==> src/rtl/mem_port_arbiter.sv <==
// Round-robin arbiter sharing one fixed-latency memory port between fetch and data.
// Optional alignment check enabled by defining MEM_ARB_ALIGN_CHK_EN.
module mem_port_arbiter #(
  parameter int MEM_LAT = 2,
  parameter int ADDR_W  = 32
) (
  input  logic              clk,
  input  logic              reset,
  input  logic              if_req,
  input  logic [ADDR_W-1:0] if_addr,
  output logic              if_gnt,
  output logic              if_rvalid,
  output logic [31:0]       if_rdata,
  input  logic              d_req,
  input  logic              d_we,
  input  logic [ADDR_W-1:0] d_addr,
  input  logic [63:0]       d_wdata,
  output logic              d_gnt,
  output logic              d_rvalid,
  output logic [63:0]       d_rdata,
  output logic              mem_en,
  output logic              mem_we,
  output logic [ADDR_W-1:0] mem_addr,
  output logic [63:0]       mem_wdata,
  input  logic [63:0]       mem_rdata,
`ifdef MEM_ARB_ALIGN_CHK_EN
  output logic              if_err,
  output logic              d_err,
`endif
  output logic              busy
);

  localparam logic [1:0] S_IDLE  = 2'd0;
  localparam logic [1:0] S_ISSUE = 2'd1;
  localparam logic [1:0] S_WAIT  = 2'd2;
  localparam logic [1:0] S_RESP  = 2'd3;

  localparam logic OWN_F = 1'b0;
  localparam logic OWN_D = 1'b1;

  localparam logic [3:0] LAT_M1 = 4'(MEM_LAT - 1);
  localparam logic       LAT1   = (MEM_LAT == 1);

  logic [1:0]        r_state;
  logic [3:0]        r_cnt;
  logic              r_owner;
  logic              r_last;
  logic [ADDR_W-1:0] r_addr;
  logic              r_we;
  logic [63:0]       r_wdata;
  logic [31:0]       r_if_rdata;
  logic [63:0]       r_d_rdata;

  logic w_idle;
  logic w_gnt_d;
  logic w_gnt_f;
  logic w_gnt;
  logic w_sample;
  logic w_mis;

  // Data wins a tie unless it owned the previous transaction.
  assign w_idle   = (r_state == S_IDLE) && !reset;
  assign w_gnt_d  = w_idle && d_req && (!if_req || (r_last == OWN_F));
  assign w_gnt_f  = w_idle && if_req && !w_gnt_d;
  assign w_gnt    = w_gnt_d || w_gnt_f;
  assign w_sample = ((r_state == S_ISSUE) && LAT1) ||
                    ((r_state == S_WAIT) && (r_cnt == 4'd1));

`ifdef MEM_ARB_ALIGN_CHK_EN
  logic r_mis;

  assign w_mis  = w_gnt_d ? (d_addr[2:0] != 3'd0)
                          : (if_addr[1:0] != 2'd0);
  assign if_err = (r_state == S_RESP) && (r_owner == OWN_F) && r_mis;
  assign d_err  = (r_state == S_RESP) && (r_owner == OWN_D) && r_mis;

  always_ff @(posedge clk) begin
    if (reset) begin
      r_mis <= 1'b0;
    end else if (w_gnt) begin
      r_mis <= w_mis;
    end
  end
`else
  assign w_mis = 1'b0;
`endif

  always_ff @(posedge clk) begin
    if (reset) begin
      r_state    <= S_IDLE;
      r_cnt      <= 4'd0;
      r_owner    <= OWN_F;
      r_last     <= OWN_F;
      r_addr     <= '0;
      r_we       <= 1'b0;
      r_wdata    <= '0;
      r_if_rdata <= '0;
      r_d_rdata  <= '0;
    end else begin
      case (r_state)
        S_IDLE: begin
          if (w_gnt) begin
            r_owner <= w_gnt_d;
            r_last  <= w_gnt_d;
            r_addr  <= w_gnt_d ? d_addr : if_addr;
            r_we    <= w_gnt_d && d_we;
            r_wdata <= w_gnt_d ? d_wdata : '0;
            r_state <= w_mis ? S_RESP : S_ISSUE;
          end
        end
        S_ISSUE: begin
          r_cnt   <= LAT_M1;
          r_state <= LAT1 ? S_RESP : S_WAIT;
        end
        S_WAIT: begin
          r_cnt <= r_cnt - 4'd1;
          if (r_cnt == 4'd1) begin
            r_state <= S_RESP;
          end
        end
        default: r_state <= S_IDLE;
      endcase
      // Stores return zero so d_rvalid is a plain acknowledgement.
      if (w_sample) begin
        if (r_owner == OWN_D) begin
          r_d_rdata <= r_we ? 64'd0 : mem_rdata;
        end else begin
          r_if_rdata <= mem_rdata[63:32];
        end
      end
    end
  end

  assign if_gnt    = w_gnt_f;
  assign d_gnt     = w_gnt_d;
  assign if_rvalid = (r_state == S_RESP) && (r_owner == OWN_F);
  assign d_rvalid  = (r_state == S_RESP) && (r_owner == OWN_D);
  assign if_rdata  = r_if_rdata;
  assign d_rdata   = r_d_rdata;
  assign mem_en    = (r_state == S_ISSUE);
  assign mem_we    = (r_state == S_ISSUE) && r_we;
  assign mem_addr  = r_addr;
  assign mem_wdata = r_wdata;
  assign busy      = (r_state != S_IDLE);

endmodule

==> config.mk <==
export PLATFORM = asap7
export DESIGN_NAME = mem_port_arbiter
export DESIGN_NICKNAME = d
export VERILOG_FILES = /design/src/rtl/mem_port_arbiter.sv
export SDC_FILE = /design/constraint.sdc
export NUM_CORES = 1
export LEC_CHECK = 0
export ABC_AREA = 1
export BUFFER_PORTS_ARGS = -buffer_cell BUFx4_ASAP7_75t_R
export CAP_MARGIN = 10
export CORE_ASPECT_RATIO = 1.25
export CORE_MARGIN = 2
export CORE_UTILIZATION = 45
export CORNER = TC
export DETAILED_ROUTE_END_ITERATION = 7
export HOLD_SLACK_MARGIN = 6.0
export PLACE_DENSITY = 0.82
export SYNTH_ARGS = -nofsm -noshare
export SYNTH_HDL_FRONTEND = slang
export SYNTH_SLANG_ARGS = --single-unit
==> constraint.sdc <==
# times in ps, capacitances in fF
create_clock -name clk -period 735 [get_ports clk]
set_input_delay 36.75 -clock clk [delete_from_list [all_inputs] [get_ports clk]]
set_output_delay 36.75 -clock clk [all_outputs]
set_load 2 [all_outputs]
**Yosys cells after proc, flatten, opt, wreduce, memory -nomap -nowiden**

Cells that the tools add are included.

- Register bits after elaboration: 200
- Latch bits: 0
- Bits in writable memories: 0
- ROM bits: 0
- Output and inout port bits: 199
- Word-level logic and storage cells: 45
- Memories: 0

- Add/sub/neg operators: 1
- $mul: 0
- Divide/modulo/power cells: 0
- Order comparisons: 0
- Equality and inequality tests: 6
- Shift-type cells: 0
- Muxes and demuxes: 7
- Bitwise logic cells: 1
- Reduce and logical (&&, ||, !) cells: 22

Operators with widths:

| operator | count |
|---|---|
| 64-bit 2-to-1 mux | 2 |
| 32-bit 2-to-1 mux | 1 |
| 1-bit logical AND | 10 |
| 4-bit case mux with 2 select lines | 1 |
| 2-bit AND reduction | 4 |
| 2-bit case mux with 3 select lines | 1 |
| 2-bit equality test (second input constant) | 2 |
| 4-bit by 1-bit equality test with 1-bit output (second input constant) | 1 |
| 2-bit 2-to-1 mux | 2 |
| 2-bit nonzero test | 2 |
| 4-bit by 1-bit subtractor with 4-bit output (second input constant) | 1 |
| 1-bit zero test | 3 |
| 2-bit by 1-bit equality test with 1-bit output (second input constant) | 1 |
| 2-bit zero test | 1 |
| 1-bit logical OR | 2 |
| 2-bit by 1-bit inequality test with 1-bit output (second input constant) | 1 |
| 2-bit inequality test (second input constant) | 1 |
| 1-bit inverter | 1 |

**Longest topological paths before layout**

Gate-level depths: netlist (run 1).

- Word-level depth: 9
- Gate-level depth with buffers: 9
- Gate-level depth less buffers: 6

**Worst setup path before layout (run 1)**

No wires, ideal clock.

- Kind: register to register
- From: register r_state[0]
- To: register r_d_rdata[54] (netlist: d_rdata[54])
- Setup time: 21.5 ps
- Data arrival time: 238.7 ps
- Slack: 474.8 ps
- Cell stages (with the launch flop): 9
- Period minus slack after synthesis: 260.2 ps
- Cell sequence: DFFHQNx1 BUFx4f INVx2 NOR2x1 NAND2x2 BUFx3 BUFx3 OAI21x1 AOI21x1

- Cells in the longest elaborated chain, start to end: 3

Ends and longest elaborated chain:

| item | RTL line | source |
|---|---|---|
| from (decl) | 44 | `logic [1:0] r_state;` |
| from (signal assigned) | 108 | `r_state <= w_mis ? S_RESP : S_ISSUE;` |
| from (signal assigned) | 113 | `r_state <= LAT1 ? S_RESP : S_WAIT;` |
| 2-bit equality test | 67 | `((r_state == S_WAIT) && (r_cnt == 4'd1));` |
| 1-bit logical AND | 67 |  |
| 2-bit AND reduction (no source line) | n/a |  |
| to (signal assigned) | 126 | `r_d_rdata <= r_we ? 64'd0 : mem_rdata;` |
| to (decl) | 52 | `logic [63:0] r_d_rdata;` |

No other way between the ends.
A chain may end at the register's enable or synchronous reset.

**Final worst setup path (run 1)**

- From: register r_state[1]
- To: register r_d_rdata[21] (netlist: d_rdata[21])

The elaborated chain is that of the path after synthesis.

==> results of run 1 <==
-- worst max-delay path, delay by kind of cell (launching register included) --
family | cells | cell delay [ps]
flops | 1 | 91
buf+inv | 2 | 98
simple gates | 3 | 172
compound gates | 1 | 19
-- cell usage after synthesis --
master / instances / area, um^2
OA21x2: 3 / 0.306
AOI211x1: 1 / 0.175
NOR3x1: 1 / 0.160
AO21x1: 2 / 0.175
BUFx4: 2 / 0.204
NAND2x2: 2 / 0.292
INVx2: 2 / 0.117
DFFHQNx1: 200 / 58.3
NOR2x1: 77 / 6.74
AOI22x1: 65 / 9.48
BUFx6f: 3 / 0.437
NAND2x1: 6 / 0.525
INVx3: 2 / 0.146
AOI21x1: 162 / 18.9
BUFx2: 77 / 5.61
XOR2x2: 2 / 0.321
BUFx4f: 2 / 0.233
NOR2x2: 1 / 0.146
OAI21x1: 130 / 15.2
NAND3x1: 97 / 15.6
AND3x1: 38 / 3.32
AND2x2: 64 / 5.60
BUFx3: 18 / 1.57
INVx1: 261 / 11.4
-- power by group through the flow --
stage / sequential, mW / clock, mW / combinational [mW]
finish: 0.361 / 0.273 / 0.248
global route: 0.361 / 0.284 / 0.258
CTS: 0.361 / 0.276 / 0.244
detailed placement: 0.373 / 0 / 0.206
global placement: 0.373 / 0 / 0.204
floorplan: 0.367 / 0 / 0.146
-- layout by cell type, fill, tap and decap left out, types with 6 or more instances in the layout --
cell / instances
NAND3x1: 97
BUFx10: 20
AOI21x1: 162
AOI22x1: 65
DFFHQNx1: 198
AND3x1: 38
OAI21x1: 130
BUFx2: 345
BUFx3: 9
AND2x2: 64
INVx1: 261
NAND2x1: 6
BUFx4: 395
NOR2x1: 77
-- sequential cells by signal (all words and copies together), names as in the netlist --
register and flops:
mem_wdata 64, if_rdata 32, r_we 1, r_last 1
r_cnt 4, d_rdata 64, mem_addr 32, r_state 2
-- kinds of logic (layout without fill, tap and decap cells) --
| logic type | Yosys count | in the layout |
|---|---|---|
| xor+xnor | 2 | 2 |
| simple gates | 286 | 286 |
| compound gates | 363 | 363 |
| flops | 200 | 200 |
| buf+inv | 367 | 1048 |
-- worst max-delay path by stage --
stage / slack [ps] / startpoint / to
2_1_floorplan: 475 / r_state[0] / d_rdata[54]
4_1_cts: 286 / r_last / mem_addr[5]
3_5_place_dp: 311 / reset / mem_addr[18]
5_1_grt: 256 / r_state[1] / d_rdata[21]
6_report: 224 / r_state[1] / d_rdata[21]
3_3_place_gp: 256 / r_last / mem_addr[6]
-- stage by stage --
| step | power, mW | util (%) | setup slack [ps] | hold WS [ps] | cell area (um^2) |
|---|---|---|---|---|---|
| final | 0.883 | 66.3 | 224 | 8.82 | 225 |
| after global routing | 0.903 | 66.3 | 256 | 6.06 | 225 |
| after CTS | 0.880 | 66.2 | 286 | 5.41 | 225 |
| after detailed placement | 0.579 | 57.1 | 311 | 63.1 | 194 |
| after global placement | 0.577 | 57.0 | 256 | 62.8 | 193 |
| after floorplan | 0.514 | - | 475 | 43.5 | 155 |
-- final cells by class --
| cell class | instances | share of cell area, % |
|---|---|---|
| Sequential cell | 200 | 26.0 |
| Clock buffer | 24 | 2.29 |
| Inverter | 265 | 5.21 |
| Tap cell | 152 | 1.97 |
| Timing Repair Buffer | 753 | 29.9 |
| Multi-Input combinational cell | 651 | 34.2 |
| Clock inverter | 6 | 0.428 |
-- routing by layer --
| layer | vias up | wire length (um) |
|---|---|---|
| M4 | 188 | 810 |
| M6 | 2 | 0 |
| M7 | - | 0 |
| M2 | 7055 | 1540 |
| M1 | 5201 | - |
| M5 | 2 | 195 |
| M3 | 1030 | 2220 |
==> results_dict.tcl, run 1 <==
set metrics [dict create \
    syn_avg_cell_area_um2 0.127 \
    pin_count 396 \
    grt_overflow 0 \
    fp-row-count 76 \
    use_m4_pct 8.05 \
    drt-total-wl_mm 4.76 \
    crit_path_end_kind "flip-flop" \
    r2r-start "r_state[1]" \
    cts_max_level 4 \
    combPwrFrac_pct 28.1 \
    holdBufCountCts 342 \
    power.density_nw_per_um2 3930 \
    synth_comb_area_leader "compound AO/OA/AOI/OAI gates" \
    syn_area_um2 155 \
    finClkSkew_ps 4.62 \
    multi_input_area_um2 76.9 \
    grt_busiest_layer "M2" \
    fillers 1375 \
    path_class "flip-flop to flip-flop" \
    gp_congestion 0.584 \
    start_kind "flip-flop" \
    p_seq_share_pct 40.9 \
    clockBufferDepth 2 \
    ir_drop_mv 2.23 \
    crit_fanout 83 \
    p_switching_uw 269 \
    finalNetCount 2085 \
    fin_cells 2051 \
    ant_nets 0 \
    synthSimpleGateAreaFrac_pct 20.9 \
    firstDrtPassIters 4 \
    violations "slew limit" \
    grt_pass1_vias 12900 \
    routedWlPerCell_um 2.32 \
    drc 0 \
    grtUsagem3_pct 21.5 \
    hold_violations 0 \
    worst_pin_slew_ps 387 \
    synth_compound_area_share_pct 28.5 \
    track_usage_pct 11.0 \
    post-cts-setup-buffers 0 \
    slowest_stage "DFFHQNx1" \
    leakage_nw 221 \
    clock-sinks 200 \
    path_cells "INVx2 -> NAND2x1 -> NOR3x1 -> BUFx10 -> NAND3x1 -> AOI21x1" \
    portBuffers 395 \
    p_int_uw 613 \
    ys.warnings.count 1 \
    clk_pin_slew_ps 18 \
    fin_crit_sh_pct 69.6 \
    slew_headroom_pct -21.1 \
    initial_utilization_pct 45.7 \
    holdPathStages 4 \
    power_frac_clock_pct 31.0 \
    ctsRootBufferMaster "BUFx4" \
    cts_tree "built" \
    ys_seq_area_share_pct 37.6 \
    fmax_ghz 1.96 \
    die-area_um2 510 \
    slowest_delay_ps 91 \
    whs_endpoint "d_rdata[6]" \
    synthAdderAreaFrac_pct 0 \
    post_cts_resized 0 \
    critPathArrivalTime_ps 587 \
    p_sw_share_pct 30.5 \
    syn_to_final_growth_pct 45.0 \
    hpwl_mm 3.11 \
    dpl.cell_count 1678 \
    seq_area_um2 58.4 \
    period_minus_slack_ps 511 \
    cp_data_required_time_ps 811 \
    post_drt_via_cell_ratio 6.57 \
    hold_path.class "input port to flip-flop" \
    tns_ps 0 \
    antennaDiodeCount 0 \
    vias 13500 \
    maxCapViolations 0 \
    synthesis.nets 1415 \
    grt_pass1_wl_mm 7.23 \
    status "complete, but fails checks" \
    grt_max_degree 100 \
    ff2ff_path_depth 6 \
    ff2ff_setup_slack_ps 224 \
    die_x_um 20.6 \
    ys_ff_latch 200 \
    coreArea_um2 339 \
    slew_violations 49 \
    cts_buffers 17 \
    syn_inst 1218 \
    hold_start "mem_rdata[6]" \
    rsz0062_at_grt "false" \
    clk_latency_ps 86 \
    drtIter0Drc 268 \
    setup_viol 0 \
    m2_usage_pct 21.6 \
    synth_cell_types 24 \
    synth_xor_area_share_pct 0.207 \
    drive_gt1_share_pct 45.3 \
    r2r-end "d_rdata[21]" \
    die_h_um 24.7 \
]
Power figures use the tool's default switching activity.
==> inputs of run 2 (changes only) <==
Clock period 735 ps to 530 ps, I/O delays scaled along.
==> run 2 against run 1 <==
Net effect: the run now ends clean; clock skew is 0.48 ps higher; utilization increased by 3.2 points; routed wire length grew 11%; worst hold slack better by 1.8 ps; die area unchanged; cell count grew 7.2%; sequential share of layout area shrank 1.2 points; clock power is 39% higher; first-iteration DRC count is 13% lower; critical path type unchanged.
==> results_dict.tcl, run 2 (same netlist as run 1, synthesis figures left out) <==
set metrics [dict create \
    status "finished clean" \
    die_x_um 20.6 \
    hold_ws_ps 10.6 \
    wl_m2_mm 1.62 \
    holdPathStages 5 \
    worst_slack_ps 96.4 \
    post_drt_via_cell_ratio 6.59 \
    clk_pin_slew_ps 20 \
    slew_headroom_pct 5.11 \
    antennaDiodeCount 0 \
    firstDrtPassIters 4 \
    hold_violations 0 \
    ant_nets 0 \
    r2r-start "r_state[1]" \
    post_cts_resized 0 \
    portBuffers 395 \
    finClkSkew_ps 5.11 \
    gp_congestion 0.586 \
    crit_fanout 76 \
    syn_to_final_growth_pct 52.0 \
    wl_m4_um 909 \
    fmax_ghz 2.31 \
    multi_input_area_um2 76.9 \
    maxCapViolations 0 \
    leakage_nw 237 \
    drc 0 \
    fp-row-count 76 \
    ff2ff_path_depth 8 \
    cp_data_required_time_ps 614 \
    grt_pass1_vias 13100 \
    fin_crit_sh_pct 81.8 \
    hold_start "mem_rdata[34]" \
    grt_max_degree 87 \
    coreArea_um2 339 \
    placed_cell_area_um2 194 \
    rsz0062_at_grt "false" \
    period_minus_slack_ps 434 \
    grt_pass1_wl_mm 7.31 \
    wl_m3_mm 2.49 \
    clock-sinks 200 \
    die_h_um 24.7 \
    drtIter0Drc 234 \
    hpwl_mm 3.15 \
    design_area_um2 236 \
    hold_path.class "input port to flip-flop" \
    critPathArrivalTime_ps 517 \
    holdBufCountCts 346 \
    cts_max_level 4 \
    dp_slack_ps 170 \
    slew_violations 0 \
    post-cts-setup-buffers 0 \
    whs_endpoint "d_rdata[34]" \
    die-area_um2 510 \
    cts_tree "built" \
    pin_count 396 \
    crit_path_end_kind "flip-flop" \
    grt_overflow 0 \
    initial_utilization_pct 45.7 \
    clk_latency_ps 87 \
    finalNetCount 2231 \
    worst_pin_slew_ps 304 \
    drive_gt1_share_pct 49.3 \
    final_common_cell "BUFx2" \
    power.density_nw_per_um2 5330 \
    path_class "flip-flop to flip-flop" \
    routedWlPerCell_um 2.41 \
    track_usage_pct 11.2 \
    fillers 1320 \
    tns_ps 0 \
    drt-total-wl_mm 5.29 \
    ctsRootBufferMaster "BUFx4" \
    ff2ff_setup_slack_ps 96 \
    cts_buffers 17 \
    setup_viol 0 \
    seq_area_um2 58.4 \
    vias 14500 \
    layout_common_cells "482 x BUFx2, 395 x BUFx4, 261 x INVx1" \
    clockBufferDepth 2 \
    ir_drop_mv 3.00 \
    start_kind "flip-flop" \
    r2r-end "mem_wdata[5]" \
]
==> run 2: changes by cell type in the layout (fill, tap and decap cells not counted) <==
cell          previous run  this run
INVx5                    2         3
BUFx24                   3         2
INVx8                    0         2
BUFx10                  20        21
BUFx2                  345       482
CKINVDCx5p33             2         1
BUFx3                    9        15
BUFx6f                   3         4
INVx3                    4         2
INVx6                    0         4
==> run 2: area by class of cell <==
class                      count  share of cell area (%)
clock inverter                10                   0.576
tap                          152                    1.88
timing repair buffer         899                    33.2
multi-input combinational    651                    32.6
sequential                   200                    24.8
inverter                     265                    4.97
clock buffer                  22                    1.93
==> run 2: metal layers <==
metal / vias to the layer above / global-route usage, % / share of wire, %
M1: 5495 / - / -
M2: 7568 / 21.4 / 31
M3: 1209 / 21.4 / 47
M4: 218 / 8.25 / 17
M5: 2 / 4.24 / 5.1
M6: 2 / 0 / 0
M7: - / 0 / 0
==> run 2: per-stage QoR <==
stage,cells,power (mW),util [%]
floorplan,1218,0.712,-
global placement,1684,0.801,57.2
detailed placement,1684,0.803,57.2
CTS,2062,1.22,66.4
global route,2199,1.28,69.5
finish,2199,1.26,69.5
==> run 2: how the worst max path moves through the flow <==
stage	start	to	slack, ps	cells after the start
floorplan	r_state[0]	d_rdata[54]	270	8
global placement	reset	mem_wdata[42]	174	6
detailed placement	r_state[1]	if_rdata[16]	170	6
CTS	r_last	d_gnt	111	4
global route	r_last	d_gnt	92	4
finish	r_state[1]	mem_wdata[5]	96	8
==> run 2: report_power, final <==
group	internal (mW)	switching [mW]	total (mW)
Sequential	0.481	0.0190	0.500
Combinational	0.180	0.196	0.377
Clock	0.191	0.189	0.380
==> run 2: critical path: stages (launching register included) <==
cell	delay [ps]
DFFHQNx1	91
NAND2x2	21
NOR2x2	63
OAI21x1	37
BUFx10	45
AOI22x1	46
BUFx2	30
NOR2x1	12
BUFx2	28
==> inputs of run 3 (changes only) <==
Settings changed: ABC_AREA 1 to 0, PLACE_DENSITY 0.82 to 0.83.
Clock period 530 ps to 421 ps, I/O delays scaled along.
==> run 3 against run 2 <==
Net effect: utilization rose by 2.4 points; sequential cell count unchanged; cell count shrank 11%.
==> results_dict.tcl, run 3 <==
set metrics [dict create \
    status "finished clean" \
    clockBufferDepth 2 \
    fmax_ghz 2.75 \
    worst_slack_ps 57.0 \
    maxCapViolations 0 \
    die_h_um 23.2 \
    start_kind "flip-flop" \
    firstDrtPassIters 5 \
    slowest_delay_ps 87 \
    power.density_nw_per_um2 6720 \
    cts_buffers 17 \
    syn_to_final_growth_pct 56.7 \
    wl_m4_um 641 \
    fillers 1088 \
    pin_count 396 \
    drt-total-wl_mm 4.51 \
    ys_ff_latch 200 \
    hold_ws_ps 11.0 \
    gp_congestion 0.571 \
    synth_cell_types 26 \
    critPathArrivalTime_ps 343 \
    fin_crit_sh_pct 86.5 \
    leakage_nw 223 \
    ys.flop_type "DFFHQNx1" \
    ctsRootBufferMaster "BUFx4" \
    cts_tree "built" \
    clk_pin_slew_ps 17 \
    drtIter0Drc 427 \
    yosysMostFrequentCell "INVx1" \
    syn_avg_cell_area_um2 0.125 \
    track_usage_pct 11.1 \
    setup_viol 0 \
    rsz0062_at_grt "false" \
    initial_utilization_pct 45.8 \
    grt_overflow 0 \
    antennaDiodeCount 0 \
    path_buf_inv 1 \
    cp_data_required_time_ps 400 \
    post_drt_via_cell_ratio 6.70 \
    grt_max_degree 90 \
    die-area_um2 448 \
    async_flop_share_pct 0 \
    worst_pin_slew_ps 211 \
    slew_headroom_pct 34.1 \
    dp_slack_ps 105 \
    synth_common_cells "203 x INVx1, 200 x DFFHQNx1, 165 x OA21x2" \
    netlist.area_leader.share_pct 44.0 \
    wl_m2_mm 1.37 \
    hpwl_mm 2.82 \
    crit_fanout 22 \
    critPathTopFamily "flip-flops" \
    die_x_um 19.3 \
    routedWlPerCell_um 2.30 \
    period_minus_slack_ps 364 \
    syn_area_um2 132 \
    tns_ps 0 \
    finClkSkew_ps 6.50 \
    drc 0 \
    yosysTopAreaCell "DFFHQNx1" \
    wl_m3_mm 2.13 \
    path_class "flip-flop to output port" \
    crit_path_end_kind "output port" \
    fp-row-count 70 \
    ys.warnings.count 1 \
    slew_violations 0 \
    synthesis.nets 1253 \
    ant_nets 0 \
    clk_latency_ps 86 \
    synth_area_leaders "DFFHQNx1 44%, OA21x2 13%, INVx1 6.7%" \
    ys_seq_area_share_pct 44.0 \
    clock-sinks 200 \
    hold_path.class "input port to flip-flop" \
    path_cells "NAND2x2 -> NOR2x2 -> OA211x2 -> BUFx4" \
    drive_gt1_share_pct 62.8 \
    grt_pass1_vias 11700 \
    hold_violations 0 \
    finalNetCount 2006 \
    layout_common_cells "418 x BUFx2, 396 x BUFx4, 202 x INVx1" \
    syn_inst 1056 \
    cts_max_level 4 \
    slowest_stage "DFFHQNx1" \
    final_common_cell "BUFx2" \
    portBuffers 395 \
    ir_drop_mv 3.47 \
    coreArea_um2 289 \
    vias 13100 \
    grt_pass1_wl_mm 6.36 \
]
run 3: cell types whose count changed in the layout (fill, tap and decap cells not counted), sizes merged, moves of 5 or more:
cell   previous run  this run
NOR2             78        68
AOI22            65         0
AO32              0        66
INV             274       209
AOI21           162         1
AO221             0        32
AO21              2        34
OA21              3       165
OA211             0        35
AND2             64        69
BUF             921       854
AND3             38        68
OAI21           130         0
NAND3            97         0
run 3: final cells by class:
| cell class | instances | area [um^2] | area share (%) |
|---|---|---|---|
| well taps | 140 | 4.08 | 1.97 |
| repair buffers | 832 | 73.1 | 35.2 |
| clock inverters | 10 | 1.92 | 0.927 |
| multi-input cells | 555 | 56.7 | 27.3 |
| flip-flops and latches | 200 | 58.3 | 28.1 |
| inverters | 203 | 8.92 | 4.30 |
| clock buffers | 22 | 4.45 | 2.14 |
run 3: what timing repair did:
item / CTS / global route
setup endpoints to repair: 0 / 1
endpoints found under the hold margin: 196 / 72
setup buffers: 0 / 0
hold buffers: 310 / 108
resized for setup: 0 / 1
run 3: stage by stage:
step	std cells	power, mW	instance area [um^2]	utilization [%]
final	1962	1.39	208	71.9
after global routing	1962	1.42	208	71.9
after CTS	1854	1.37	200	69.1
after detailed placement	1512	0.876	171	59.1
after global placement	1512	0.874	171	59.1
after floorplan	1056	0.778	132	-
run 3: logic make-up after synthesis:
logic type             synth area share (%)
AO/OA/AOI/OAI                          27.5
AND/OR/NAND/NOR                        15.1
flip-flops                             44.0
buffers and inverters                  13.1
XOR/XNOR                              0.242
run 3: where the power goes:
part	total (mW)	leakage (nW)	internal (mW)	switching [mW]
Sequential	0.606	44.2	0.595	0.0113
Combinational	0.324	170	0.192	0.132
Clock	0.463	8.09	0.235	0.229
run 3: per-layer routing:
layer / vias to the layer above / share of wire [%] / global-route usage, %
M1: 5034 / - / -
M2: 6705 / 30 / 21.0
M3: 1143 / 47 / 21.8
M4: 255 / 14 / 5.96
M5: 2 / 8.0 / 5.48
M6: 0 / 0 / 0
M7: - / 0 / 0
run 3: tightest hold or removal path, delay by kind of cell:
| kind | cells | cell delay (ps) |
|---|---|---|
| compound gates | 1 | 31 |
| buf+inv | 1 | 23 |
| simple gates | 2 | 31 |
run 3: worst paths after layout:
path | start | to | slack (ps) | depth (start not counted)
worst max-delay path | r_state[0] | if_gnt | 57 | 4
worst min-delay path | d_req | r_state[0] | 11 | 4
worst max register to register | r_state[0] | d_rdata[3] | 75 | 5
worst min register to register | d_rdata[53] | d_rdata[53] | 77 | 2
